===== config.mk =====
export PLATFORM = asap7
export DESIGN_NAME = core_ctrl_fsm
export DESIGN_NICKNAME = d
export VERILOG_FILES = /design/src/rtl/core_ctrl_pkg.sv /design/src/rtl/core_ctrl_tmo_cnt.sv /design/src/rtl/core_ctrl_fsm.sv
export SDC_FILE = /design/constraint.sdc
export NUM_CORES = 1
export LEC_CHECK = 0
export BUFFER_PORTS_ARGS = -buffer_cell BUFx2_ASAP7_75t_R
export CAP_MARGIN = 20
export CORE_AREA = 1 1 16.1 16.3
export CORNER = BC
export CTS_BUF_LIST = BUFx4_ASAP7_75t_R BUFx8_ASAP7_75t_R
export DETAILED_ROUTE_END_ITERATION = 6
export DIE_AREA = 0 0 17.1 17.3
export PLACE_DENSITY_LB_ADDON = 0.1
export RECOVER_POWER = 50
export SLEW_MARGIN = 40
export SYNTH_ARGS = -nofsm -noshare
export SYNTH_HDL_FRONTEND = slang
export SYNTH_SLANG_ARGS = --single-unit

===== constraint.sdc =====
# times in ps, capacitances in fF
create_clock -name clk -period 270 [get_ports clk]
set_input_delay 40.5 -clock clk [delete_from_list [all_inputs] [get_ports clk]]
set_output_delay 40.5 -clock clk [all_outputs]
set_load 2 [all_outputs]

===== src/rtl/core_ctrl_pkg.sv =====
// Shared types and constants for the Reg_Imm_Mem core control sequencer.
package core_ctrl_pkg;

  typedef enum logic [2:0] {
    FETCH  = 3'd0,
    DECODE = 3'd1,
    MEM    = 3'd2,
    WB     = 3'd3,
    RETIRE = 3'd4,
    HALT   = 3'd5,
    TRAP   = 3'd6
  } state_t;

  localparam logic [6:0] OPC_R  = 7'b0110011;
  localparam logic [6:0] OPC_I  = 7'b0010011;
  localparam logic [6:0] OPC_LW = 7'b0000011;
  localparam logic [6:0] OPC_SW = 7'b0100011;

  localparam logic [1:0] TRAP_NONE     = 2'b00;
  localparam logic [1:0] TRAP_ILLEGAL  = 2'b01;
  localparam logic [1:0] TRAP_IMEM_TMO = 2'b10;
  localparam logic [1:0] TRAP_DMEM_TMO = 2'b11;

  function automatic logic is_mem_opc(input logic [6:0] opc);
    return (opc == OPC_LW) || (opc == OPC_SW);
  endfunction

endpackage


===== src/rtl/core_ctrl_tmo_cnt.sv =====
// Wait-cycle counter with an expiry flag; cleared while no memory wait is in progress.
module ctrl_tmo_cnt #(
  parameter int MEM_TMO = 15
) (
  input  logic clk,
  input  logic rst_n,
  input  logic clr,
  input  logic en,
  output logic expired
);

  localparam logic [7:0] TMO_VAL = 8'(MEM_TMO);

  logic [7:0] cnt_r;

  // Count waiting cycles, holding at the limit until cleared
  always_ff @(posedge clk or negedge rst_n) begin
    if (!rst_n) begin
      cnt_r <= 8'd0;
    end else if (clr) begin
      cnt_r <= 8'd0;
    end else if (en && !expired) begin
      cnt_r <= cnt_r + 8'd1;
    end
  end

  assign expired = (cnt_r == TMO_VAL);

endmodule


===== src/rtl/core_ctrl_fsm.sv =====
// Multi-cycle sequencer: fetch, decode, data access, write-back and retire, with
// halt handling and sticky traps for illegal opcodes and memory timeouts.
module core_ctrl_fsm
  import core_ctrl_pkg::*;
#(
  parameter int              PC_W     = 32,
  parameter logic [PC_W-1:0] RESET_PC = {PC_W{1'b0}},
  parameter int              MEM_TMO  = 15
) (
  input  logic            clk,
  input  logic            rst_n,
  input  logic            halt_req,
  output logic            imem_req,
  output logic [PC_W-1:0] imem_addr,
  input  logic            imem_ack,
  input  logic [31:0]     imem_rdata,
  output logic [31:0]     instr,
  output logic            instr_valid,
  input  logic            dec_reg_write,
  input  logic            dec_mem_read,
  input  logic            dec_mem_write,
  output logic            dmem_req,
  output logic            dmem_we,
  input  logic            dmem_ack,
  output logic            rf_we,
  output logic [PC_W-1:0] pc,
  output logic [31:0]     retired,
  output logic            halted,
  output logic            trap,
  output logic [1:0]      trap_cause
);

  localparam logic [PC_W-1:0] PC_STEP = PC_W'(4);

  state_t          state_r;
  logic [PC_W-1:0] pc_r;
  logic [31:0]     instr_r;
  logic [31:0]     retired_r;
  logic            imem_req_r;
  logic            instr_valid_r;
  logic            dmem_req_r;
  logic            dmem_we_r;
  logic            rf_we_r;
  logic            halted_r;
  logic            trap_r;
  logic [1:0]      trap_cause_r;
  logic            tmo_clr_s;
  logic            tmo_en_s;
  logic            tmo_exp_s;

  // Timeout counter runs only while a fetch or data access is outstanding
  always_comb begin
    tmo_clr_s = 1'b1;
    tmo_en_s  = 1'b0;
    if (state_r == FETCH) begin
      tmo_clr_s = 1'b0;
      tmo_en_s  = !(imem_req_r && imem_ack);
    end else if (state_r == MEM) begin
      tmo_clr_s = 1'b0;
      tmo_en_s  = !(dmem_req_r && dmem_ack);
    end else begin
      tmo_clr_s = 1'b1;
      tmo_en_s  = 1'b0;
    end
  end

  ctrl_tmo_cnt #(.MEM_TMO(MEM_TMO)) u_tmo (
    .clk     (clk),
    .rst_n   (rst_n),
    .clr     (tmo_clr_s),
    .en      (tmo_en_s),
    .expired (tmo_exp_s)
  );

  // Main sequencer with registered control outputs
  always_ff @(posedge clk or negedge rst_n) begin
    if (!rst_n) begin
      state_r       <= FETCH;
      pc_r          <= RESET_PC;
      instr_r       <= 32'd0;
      retired_r     <= 32'd0;
      imem_req_r    <= 1'b0;
      instr_valid_r <= 1'b0;
      dmem_req_r    <= 1'b0;
      dmem_we_r     <= 1'b0;
      rf_we_r       <= 1'b0;
      halted_r      <= 1'b0;
      trap_r        <= 1'b0;
      trap_cause_r  <= TRAP_NONE;
    end else begin
      case (state_r)
        FETCH: begin
          // halt is only honoured before the request goes out
          if (!imem_req_r) begin
            if (halt_req) begin
              state_r  <= HALT;
              halted_r <= 1'b1;
            end else begin
              imem_req_r <= 1'b1;
            end
          end else if (imem_ack) begin
            instr_r       <= imem_rdata;
            imem_req_r    <= 1'b0;
            instr_valid_r <= 1'b1;
            state_r       <= DECODE;
          end else if (tmo_exp_s) begin
            imem_req_r   <= 1'b0;
            halted_r     <= 1'b1;
            trap_r       <= 1'b1;
            trap_cause_r <= TRAP_IMEM_TMO;
            state_r      <= TRAP;
          end
        end
        DECODE: begin
          if (is_mem_opc(instr_r[6:0])) begin
            state_r <= MEM;
          end else if ((instr_r[6:0] == OPC_R) || (instr_r[6:0] == OPC_I)) begin
            rf_we_r <= dec_reg_write;
            state_r <= WB;
          end else begin
            instr_valid_r <= 1'b0;
            halted_r      <= 1'b1;
            trap_r        <= 1'b1;
            trap_cause_r  <= TRAP_ILLEGAL;
            state_r       <= TRAP;
          end
        end
        MEM: begin
          if (!dmem_req_r) begin
            dmem_req_r <= 1'b1;
            // a decode claiming both read and write is treated as a load
            dmem_we_r  <= dec_mem_write && !dec_mem_read;
          end else if (dmem_ack) begin
            dmem_req_r <= 1'b0;
            dmem_we_r  <= 1'b0;
            if (dmem_we_r) begin
              instr_valid_r <= 1'b0;
              state_r       <= RETIRE;
            end else begin
              rf_we_r <= dec_reg_write;
              state_r <= WB;
            end
          end else if (tmo_exp_s) begin
            dmem_req_r    <= 1'b0;
            dmem_we_r     <= 1'b0;
            instr_valid_r <= 1'b0;
            halted_r      <= 1'b1;
            trap_r        <= 1'b1;
            trap_cause_r  <= TRAP_DMEM_TMO;
            state_r       <= TRAP;
          end
        end
        WB: begin
          rf_we_r       <= 1'b0;
          instr_valid_r <= 1'b0;
          state_r       <= RETIRE;
        end
        RETIRE: begin
          pc_r      <= pc_r + PC_STEP;
          retired_r <= retired_r + 32'd1;
          state_r   <= FETCH;
        end
        HALT: begin
          if (!halt_req) begin
            halted_r <= 1'b0;
            state_r  <= FETCH;
          end
        end
        TRAP: begin
          state_r <= TRAP;
        end
        default: begin
          imem_req_r    <= 1'b0;
          dmem_req_r    <= 1'b0;
          dmem_we_r     <= 1'b0;
          rf_we_r       <= 1'b0;
          instr_valid_r <= 1'b0;
          halted_r      <= 1'b1;
          trap_r        <= 1'b1;
          trap_cause_r  <= TRAP_ILLEGAL;
          state_r       <= TRAP;
        end
      endcase
    end
  end

  assign imem_req    = imem_req_r;
  assign imem_addr   = pc_r;
  assign instr       = instr_r;
  assign instr_valid = instr_valid_r;
  assign dmem_req    = dmem_req_r;
  assign dmem_we     = dmem_we_r;
  assign rf_we       = rf_we_r;
  assign pc          = pc_r;
  assign retired     = retired_r;
  assign halted      = halted_r;
  assign trap        = trap_r;
  assign trap_cause  = trap_cause_r;

endmodule


==> run_results.csv, run 1 <==
group,metric,value,unit
run_status,status,"finished, final reports clean",
clock_network,htreeDepth,4,
floorplanning,die_x,17.10,µm
pwr,p_per_area,22700,nW/µm²
final_layout,n_antenna_cell,0,
place,dp_hpwl,1411,µm
floorplanning,io_pins,177,
timing,worst_slew_pin_slew,176.3,ps
clock_network,cts_buffer_depth,2,
place,post_dp_cell_area,106.5,µm²
pwr,power.total,2.563,mW
global_routing,grt_pass1_wl,2997,µm
synth,yosys_warnings,1,
timing,setup-tns-final,0,ps
clock_network,root_buffer,"BUFx4",
synth,postSynthAreaPerCell,0.1423,µm²
timing,rsz0062_at_grt,"no",
clock_network,cts_resized,0,
synth,synthArstFlopShare,1.000,
final_layout,drive_gt1_frac,0.3602,
pwr,clockPowerShare,0.238,
global_routing,first_global_vias,6204,
synth,ys_seq_elements,114,
drt,drtIter0Drc,166,
pwr,p_leak,55.62,nW
clock_network,clock_latency,58,ps
critical_path,critical_path.cell_chain,"BUFx3 > AND2x2 > AND4x2 > BUFx6f > NOR2x1 > AO21x1",
drt,drc,0,
floorplanning,num_rows,56,
pwr,swShare,0.3814,
final_layout,syn_to_final_growth,27.10,%
drt,wl_m3,872,µm
critical_path,cp_data_required_time,320,ps
synth,synthTopCellsByArea,"DFFASRHQNx1 (49%), XNOR2x2 (9.9%), INVx1 (5.8%)",
timing,hold_viol_final,0,
synth,synth_common_cells,"INVx1 (117), DFFASRHQNx1 (114), OR3x1 (55), XNOR2x2 (55), BUFx2 (53)",
floorplanning,initial_core_util,0.3899,
global_routing,grt_max_degree,65,
pwr,irDropWorstVdd,0.006034,V
synth,synth_ff_type,"DFFASRHQNx1",
drt,vias_per_cell,6.171,
floorplanning,fp.coreArea,227.8,µm²
timing,finClkSkew,3.935,ps
critical_path,arrival,304,ps
drt,detail_route.wirelength.m2,745,µm
pwr,p_comb_frac,0.425,
clock_network,cts_buffers,17,
hold_path,min_path_type,"in -> reg",
critical_path,startpoint_type,"flip-flop",
drt,vias,6430,
flow_run,drv_cap,0,
critical_path,cp_max_fo,64,
synth,syn_inst,624,
global_routing,globalRouteOverflowTotal,0,
clock_network,clkTransAtPathRegs,14,ps
final_layout,layoutNonFillerInstCount,1042,
pwr,power.switching,0.9776,mW
place,place.gp.congestion,0.5625,
timing,slew_violations,0,
floorplanning,die_y,17.30,µm
drt,ant_nets,0,
global_routing,grt_usage,0.07724,
pwr,p_seq_frac,0.337,
clock_network,cts_tree,"done",
drt,wl_per_cell,1.810,µm
synth,ys_types,32,
final_layout,nets,958,
synth,yosys.area.top_type,"DFFASRHQNx1",
critical_path,cp_slowest_cell,"DFFASRHQNx1",
drt,dr.pass1.iters,4,
synth,ys_seq_area_frac,0.4865,
critical_path,slowest_delay,59,ps
drt,routed_wl,1886,µm
timing,maxSlewHeadroom,0.4491,
critical_path,worstSetupEndpointType,"flip-flop",
timing,period_minus_slack,253.5,ps
timing,max_freq,3944,MHz
timing,finalSetupViolCount,0,
floorplanning,die_area,295.8,µm²
place,place_inst,978,
pwr,p_int,1.586,mW
synth,yosysMostFrequentCell,"INVx1",
timing,whs,5.616,ps
drt,wl_m4,193,µm
final_layout,stdcell_area,112.9,µm²
synth,syn_area,88.82,µm²
critical_path,crit_type,"reg -> reg",
timing,period_share,0.9390,
synth,synth.top_cell.area_share,0.4865,
clock_network,clock-sinks,114,
place,numPortBuffers,172,
worst paths after layout:
| kind | slack, ps | end | depth (start not counted) | start |
|---|---|---|---|---|
| min in group asynchronous | 19 | retired[12] | 3 | rst_n |
| hold reg to reg | 38 | trap | 1 | trap |
| setup reg to reg | 16 | instr[2] | 6 | state_r[2] |
| hold / removal | 6 | instr[18] | 3 | imem_rdata[18] |
| max in group asynchronous | 190 | instr[27] | 3 | rst_n |
| setup / recovery | 16 | instr[2] | 6 | state_r[2] |
cell usage in the layout (no fill, tap or decap), types with 3 or more instances in the layout:
cell and count:
AND2x2 8, AND3x1 11, AND4x1 3, AO21x1 44
AO32x1 3, AOI21x1 3, BUFx2 208, BUFx3 7
BUFx4 3, BUFx8 18, DFFASRHQNx1 114, INVx1 117
INVx2 5, INVx4 3, NAND2x1 13, NOR2x1 47
NOR3x1 4, OA211x2 5, OA21x2 7, OAI21x1 11
OR2x2 10, OR3x1 55, OR4x1 26, OR5x1 15
TIEHIx1 114, TIELOx1 4, XNOR2x1 3, XNOR2x2 55
per-layer routing:
metal	track usage	vias to the layer above	part of all wire
M1	-	2448	-
M2	0.1720	3475	0.40
M3	0.1450	397	0.46
M4	0.03777	110	0.10
M5	0.02700	0	0.039
M6	0	0	0
M7	0	-	0
registers in the layout, summed over array words and instances (netlist names):
register	cells
retired	32
dmem_we	1
trap_cause	2
rf_we	1
u_tmo.cnt_r	8
state_r	3
imem_req	1
trap	1
instr	32
dmem_req	1
halted	1
imem_addr	30
instr_valid	1
stage by stage:
| stage | util | worst slack, ps |
|---|---|---|
| 3_5_place_dp | 0.4676 | 37.06 |
| 5_1_grt | 0.4956 | 11.01 |
| 2_1_floorplan | - | 49.54 |
| 6_report | 0.4956 | 16.47 |
| 4_1_cts | 0.4965 | 33.20 |
| 3_3_place_gp | 0.4676 | 37.19 |
repair_timing:
| action | 4_1_cts | 5_1_grt |
|---|---|---|
| endpoints found under the hold margin | 34 | 0 |
| setup buffers | 0 | 0 |
| hold buffers | 33 | 0 |
kinds of logic after synthesis:
family                    Yosys count  synth area share
and+or+nand+nor                   196            0.2088
buffers and inverters             174            0.1064
DFF                               114            0.4865
AOI/OAI and AO/OA                  78           0.08848
xor gates and xnor gates           60            0.1088
other                               2         0.0009849
power by group through the flow:
| stage | clock, mW | sequential [mW] | combinational, mW |
|---|---|---|---|
| final | 0.609 | 0.865 | 1.09 |
| after global routing | 0.639 | 0.877 | 1.14 |
| after CTS | 0.620 | 0.866 | 1.09 |
| after detailed placement | 0 | 0.875 | 1.08 |
| after global placement | 0 | 0.874 | 1.08 |
| after floorplan | 0 | 0.836 | 0.861 |
critical path, delay by kind of cell, from the launching register on:
kind                   cells  cell delay, ps
and+or+nand+nor            3              71
DFF                        1              59
buffers and inverters      2              50
AOI/OAI and AO/OA          1              19
area by class of cell:
cell class | instances | area (µm²)
clock buffer | 21 | 3.455
sequential | 114 | 43.22
inverter | 117 | 5.118
tap | 112 | 3.266
multi-input combinational | 334 | 36.03
tie | 118 | 5.161
timing repair buffer | 216 | 15.92
fill | 1202 | 114.9
clock inverter | 10 | 0.7290
Note: power is estimated with default switching activity, not from simulation.
==> inputs of run 2 (changes only) <==
--- a/config.mk
+++ b/config.mk
@@ -7,14 +7,16 @@
 export LEC_CHECK = 0
 export BUFFER_PORTS_ARGS = -buffer_cell BUFx2_ASAP7_75t_R
 export CAP_MARGIN = 20
-export CORE_AREA = 1 1 16.1 16.3
+export CORE_AREA = 1 1 13.3 19.6
 export CORNER = BC
 export CTS_BUF_LIST = BUFx4_ASAP7_75t_R BUFx8_ASAP7_75t_R
 export DETAILED_ROUTE_END_ITERATION = 6
-export DIE_AREA = 0 0 17.1 17.3
+export DIE_AREA = 0 0 14.3 20.6
 export PLACE_DENSITY_LB_ADDON = 0.1
 export RECOVER_POWER = 50
 export SLEW_MARGIN = 40
 export SYNTH_ARGS = -nofsm -noshare
 export SYNTH_HDL_FRONTEND = slang
+export SYNTH_HIERARCHICAL = 1
+export SYNTH_MINIMUM_KEEP_SIZE = 0
 export SYNTH_SLANG_ARGS = --single-unit
==> run_results.csv, run 2 <==
group,metric,value,unit
floorplanning,fp.coreArea,225.1,µm²
flow_run,drv_cap,0,
floorplanning,io_pins,177,
timing,slew_violations,0,
clock_network,cts_buffer_depth,2,
synth,syn_area,88.50,µm²
place,dp_slack,22.25,ps
hold_path,min_path_type,"in -> reg",
clock_network,clock-sinks,114,
final_layout,n_antenna_cell,0,
timing,finClkSkew,3.934,ps
timing,setup-tns-final,0,ps
timing,period_minus_slack,253.5,ps
timing,period_share,0.9390,
synth,synthArstFlopShare,1.000,
clock_network,htreeDepth,4,
synth,yosys_warnings,33,
global_routing,grt_usage,0.07940,
final_layout,syn_to_final_growth,26.28,%
final_layout,drive_gt1_frac,0.3891,
drt,drc,0,
final_layout,nFillCells,1191,
timing,maxSlewHeadroom,0.2662,
synth,ys_types,35,
floorplanning,die_y,20.60,µm
pwr,p_leak,59.55,nW
pwr,clockPowerShare,0.609,
clock_network,root_buffer,"BUFx4",
pwr,p_int,0.7257,mW
pwr,irDropWorstVdd,0.003450,V
clock_network,clock_latency,58,ps
final_layout,most-common-layout-cells,"BUFx2 (183), INVx1 (116), DFFASRHQNx1 (114), TIEHIx1 (114), AO21x1 (52)",
run_status,status,"finished, final reports clean",
drt,dr.pass1.iters,2,
global_routing,globalRouteOverflowTotal,0,
global_routing,grt-busiest-layer,"M3",
critical_path,slowest_delay,63,ps
critical_path,cp_common_cell,"INVx1",
critical_path,critical_path.cell_chain,"AND2x2 > INVx2 > AO221x1 > INVx1 > INVx1 > BUFx3 > OR4x2 > NAND2x1 > AND3x1",
floorplanning,num_rows,68,
synth,ys_seq_elements,114,
critical_path,startpoint_type,"flip-flop",
clock_network,cts_buffers,17,
critical_path,arrival,295,ps
synth,ys_seq_area_frac,0.4883,
critical_path,worstSetupEndpointType,"flip-flop",
drt,vias_per_cell,6.039,
timing,setup_slack,16.48,ps
pwr,p_comb_frac,0.046,
synth,syn_inst,619,
synth,synth_ff_type,"DFFASRHQNx1",
clock_network,cts_resized,0,
drt,wl_per_cell,1.813,µm
critical_path,cp_slowest_cell,"DFFASRHQNx1",
timing,max_freq,3944,MHz
floorplanning,initial_core_util,0.3932,
timing,hold_viol_final,0,
final_layout,layout_commonest_cell,"BUFx2",
place,numPortBuffers,172,
critical_path,cp_data_required_time,312,ps
synth,yosysMostFrequentCell,"INVx1",
synth,yosys.area.top_type,"DFFASRHQNx1",
synth,synthTopCellsByArea,"DFFASRHQNx1 (49%), XNOR2x2 (9.1%), INVx1 (5.7%)",
final_layout,nets,930,
floorplanning,die_x,14.30,µm
timing,rsz0062_at_grt,"no",
timing,finalSetupViolCount,0,
critical_path,crit_type,"reg -> reg",
clock_network,cts_tree,"done",
drt,routed_wl,1882,µm
synth,postSynthAreaPerCell,0.1430,µm²
critical_path,cp_max_fo,9,
global_routing,grt_pass1_wl,3037,µm
pwr,p_per_area,9158,nW/µm²
drt,ant_nets,0,
pwr,swShare,0.2908,
timing,worst_slew_pin_slew,234.8,ps
drt,drtIter0Drc,103,
place,dp_hpwl,1462,µm
drt,vias,6268,
place,place.gp.congestion,0.5551,
global_routing,grt_max_degree,66,
clock_network,clkTransAtPathRegs,13,ps
global_routing,use_m3,0.1693,
global_routing,m2_usage,0.1591,
pwr,p_seq_frac,0.345,
global_routing,first_global_vias,6047,
global_routing,m4_usage,0.03225,
synth,synth.top_cell.area_share,0.4883,
floorplanning,die_area,294.6,µm²
synth,synth_common_cells,"INVx1 (116), DFFASRHQNx1 (114), AO21x1 (52)",
pwr,power.switching,0.2976,mW
run 2: changes by cell type in the layout (fill, tap and decap cells not counted), sizes merged, moves of 3 or more:
cell    previous run  this run
AO21              44        52
AO32               3         0
NOR2              47        15
OA211              5        10
AOI211             0         4
BUF              237       214
OR4               26        19
AND2               8        47
OR3               55        45
OR2               10         7
OR5               15        22
run 2: cell families after synthesis:
| group | share of synthesized area |
|---|---|
| compound gates | 0.1008 |
| other cells | 0.001483 |
| flops | 0.4883 |
| simple gates | 0.1949 |
| buf+inv | 0.1064 |
| xor+xnor | 0.1081 |
run 2: area by class of cell:
type / count / area, µm² / share of cell area
repair buffers: 192 / 14.13 / 0.1264
clock buffers: 22 / 3.630 / 0.03249
inverters: 118 / 5.234 / 0.04684
well taps: 136 / 3.966 / 0.03549
tie cells: 118 / 5.161 / 0.04618
clock inverters: 9 / 0.6853 / 0.006132
multi-input cells: 329 / 35.74 / 0.3198
flip-flops and latches: 114 / 43.22 / 0.3867
run 2: path summary, 6_finish.rpt:
| check | to | from | slack (ps) | cells past startpoint |
|---|---|---|---|---|
| worst max-delay path | u_tmo/cnt_r[6] | state_r[0] | 16 | 9 |
| worst min-delay path | instr[0] | imem_rdata[0] | 6 | 3 |
| worst max register to register | u_tmo/cnt_r[6] | state_r[0] | 16 | 9 |
| worst min register to register | instr_valid | instr_valid | 39 | 1 |
| max in group asynchronous | instr[4] | rst_n | 122 | 3 |
| min in group asynchronous | retired[25] | rst_n | 7 | 2 |
run 2: power groups by stage:
| stage | logic (mW) | registers (mW) | clock network, mW |
|---|---|---|---|
| finish | 0.0469 | 0.353 | 0.624 |
| global route | 0.0507 | 0.352 | 0.656 |
| CTS | 0.0499 | 0.353 | 0.633 |
| detailed placement | 0.0489 | 0.361 | 0 |
| global placement | 0.0486 | 0.361 | 0 |
| floorplan | 0.0205 | 0.361 | 0 |
run 2: worst max-delay path, delay by kind of cell, from the launching register on:
kind	cells	cell delay (ps)
buffers and inverters	4	56
flip-flops	1	63
AO/OA/AOI/OAI	1	25
AND/OR/NAND/NOR	4	90
run 2: per-layer routing:
layer  vias up  wire length, µm
M2        3482              670
M1        2379                -
M6           0                0
M4          99              142
M3         308             1003
M7           -                0
M5           0               65
run 2: repair_timing:
action | in CTS | in global routing
hold endpoints to repair | 4 | 0
setup buffers | 0 | 0
hold buffers | 3 | 0
run 2: per-stage QoR:
stage          power, mW  utilization  cell area [µm²]  instances  hold WS, ps
6_report           1.023       0.4966            111.8       1038        5.693
5_1_grt            1.059       0.4966            111.8       1038        1.076
4_1_cts            1.036       0.4989            112.3       1038        3.533
3_5_place_dp      0.4100       0.4788            107.7       1004        38.36
3_3_place_gp      0.4097       0.4788            107.7       1004        38.42
2_1_floorplan     0.3817            -            93.53        734        23.60
==> inputs of run 3 (changes only) <==
--- a/config.mk
+++ b/config.mk
@@ -14,7 +14,7 @@
 export DIE_AREA = 0 0 14.3 20.6
 export PLACE_DENSITY_LB_ADDON = 0.1
 export RECOVER_POWER = 50
-export SLEW_MARGIN = 40
+export SLEW_MARGIN = 20
 export SYNTH_ARGS = -nofsm -noshare
 export SYNTH_HDL_FRONTEND = slang
 export SYNTH_HIERARCHICAL = 1
==> constraint.sdc (replaced) <==
# times in ps, capacitances in fF
create_clock -name clk -period 270 [get_ports clk]
set_input_delay 27 -clock clk [delete_from_list [all_inputs] [get_ports clk]]
set_output_delay 27 -clock clk [all_outputs]
set_load 2 [all_outputs]
==> run_results.csv, run 3 (synthesized netlist as in run 2, its figures left out) <==
group,metric,value,unit
run_status,status,"finished, final reports clean",
drt,drc,0,
floorplanning,initial_core_util,0.3932,
floorplanning,die_y,20.60,µm
drt,drtIter0Drc,138,
critical_path,arrival,295,ps
pwr,p_per_area,8941,nW/µm²
critical_path,cp_data_required_time,312,ps
timing,finalSetupViolCount,0,
timing,max_freq,3950,MHz
place,place_inst,1004,
drt,detail_route.wirelength.m2,666,µm
hold_path,min_path_type,"in -> async",
clock_network,clkTransAtPathRegs,12,ps
timing,slew_violations,0,
drt,wl_m4,142,µm
clock_network,cts_buffer_depth,2,
floorplanning,num_rows,68,
pwr,p_leak,61.74,nW
pwr,power.total,1.029,mW
final_layout,layout_commonest_cell,"BUFx2",
timing,maxSlewHeadroom,0.2979,
critical_path,worstSetupEndpointType,"flip-flop",
final_layout,regArea,43.22,µm²
critical_path,crit_type,"reg -> reg",
critical_path,cp.depth,9,
drt,vias,6416,
clock_network,cts_buffers,17,
global_routing,grt_usage,0.08093,
clock_network,root_buffer,"BUFx4",
final_layout,layoutNonFillerInstCount,1083,
clock_network,clock_latency,61,ps
floorplanning,die_area,294.6,µm²
timing,finClkSkew,6.384,ps
critical_path,reg2reg_from,"state_r[0]",
timing,hold_viol_final,0,
floorplanning,fp.coreArea,225.1,µm²
critical_path,critical_path.top_delay_family,"simple AND/OR/NAND/NOR gates",
final_layout,final_core_util,0.5111,
drt,dr.pass1.iters,4,
drt,wl_m3,1046,µm
place,post_dp_cell_area,107.7,µm²
timing,whs,3.414,ps
critical_path,cp_common_cell,"INVx1",
timing,worst_slew_pin_slew,224.7,ps
pwr,p_seq_frac,0.343,
place,dp_hpwl,1477,µm
drt,routed_wl,1928,µm
clock_network,cts_tree,"done",
drt,ant_nets,0,
global_routing,grt_max_degree,66,
timing,period_minus_slack,253.2,ps
place,place.gp.congestion,0.5553,
timing,setup-tns-final,0,ps
place,numPortBuffers,172,
final_layout,most-common-layout-cells,"BUFx2 (223), INVx1 (116), DFFASRHQNx1 (114), TIEHIx1 (114), AO21x1 (52)",
critical_path,r2r-end,"u_tmo/cnt_r[5]",
timing,rsz0062_at_grt,"no",
critical_path,startpoint_type,"flip-flop",
pwr,clockPowerShare,0.598,
final_layout,drive_gt1_frac,0.4182,
timing,setup_slack,16.84,ps
final_layout,multi_input_area,35.74,µm²
pwr,swShare,0.2918,
critical_path,crit_buf_inv,4,
timing,period_share,0.9376,
critical_path,cp_max_fo,9,
global_routing,grt_pass1_wl,3097,µm
critical_path,cp_slowest_cell,"DFFASRHQNx1",
drt,wl_per_cell,1.780,µm
floorplanning,io_pins,177,
critical_path,ff2ff_setup_slack,17,ps
clock_network,htreeDepth,4,
pwr,p_comb_frac,0.059,
flow_run,drv_cap,0,
pwr,p_int,0.7284,mW
critical_path,slowest_delay,63,ps
drt,dr.max_layer_used,"M5",
critical_path,rr_worst_depth,9,
final_layout,stdcell_area,115.0,µm²
place,dp_slack,22.15,ps
final_layout,nets,975,
critical_path,critical_path.cell_chain,"AND2x2 > INVx2 > AO221x1 > INVx1 > INVx1 > BUFx3 > OR3x4 > NAND2x1 > AND3x1",
pwr,irDropWorstVdd,0.003710,V
clock_network,clock-sinks,114,
pwr,power.switching,0.3001,mW
final_layout,nFillCells,1195,
global_routing,first_global_vias,6282,
floorplanning,die_x,14.30,µm
final_layout,n_antenna_cell,0,
drt,vias_per_cell,5.924,
global_routing,globalRouteOverflowTotal,0,
final_layout,syn_to_final_growth,29.98,%
-- run 3: changes by cell type in the layout (fill, tap and decap cells not counted), sizes merged --
cell  before  now
INV      127  128
BUF      214  258
-- run 3: worst min-delay path, stage by stage --
cell	delay (ps)
BUFx2	10
BUFx2	11
BUFx2	35
-- run 3: area by class of cell --
type | count | area share
Inverter | 118 | 0.04550
Timing Repair Buffer | 237 | 0.1520
Clock buffer | 21 | 0.03067
Tie cell | 118 | 0.04487
Multi-Input combinational cell | 329 | 0.3106
Tap cell | 136 | 0.03447
Sequential cell | 114 | 0.3757
Clock inverter | 10 | 0.006210
-- run 3: power by group through the flow --
stage               clock network (mW)  registers, mW  logic, mW
floorplan                            0          0.361     0.0205
global placement                     0          0.361     0.0482
detailed placement                   0          0.361     0.0484
CTS                              0.625          0.353     0.0608
global route                     0.646          0.352     0.0653
finish                           0.615          0.353     0.0612
-- run 3: metal layers --
| metal | vias to the layer above | GRT usage |
|---|---|---|
| M2 | 3523 | 0.1589 |
| M6 | 0 | 0 |
| M3 | 325 | 0.1750 |
| M1 | 2468 | - |
| M4 | 100 | 0.03252 |
| M7 | - | 0 |
| M5 | 0 | 0.02792 |
-- run 3: timing repair --
| item | 4_1_cts | 5_1_grt |
|---|---|---|
| setup buffers | 0 | 0 |
| hold endpoints to repair | 63 | 8 |
| hold buffers | 40 | 8 |
| gates resized for setup | 0 | 0 |
-- run 3: how the worst max path moves through the flow --
stage                     from             end  slack (ps)
global placement    state_r[0]  u_tmo/cnt_r[6]          27
CTS                 state_r[0]  u_tmo/cnt_r[6]          19
floorplan           state_r[1]  u_tmo/cnt_r[7]          30
global route        state_r[0]  u_tmo/cnt_r[5]          12
detailed placement  state_r[0]  u_tmo/cnt_r[6]          22
finish              state_r[0]  u_tmo/cnt_r[5]          17
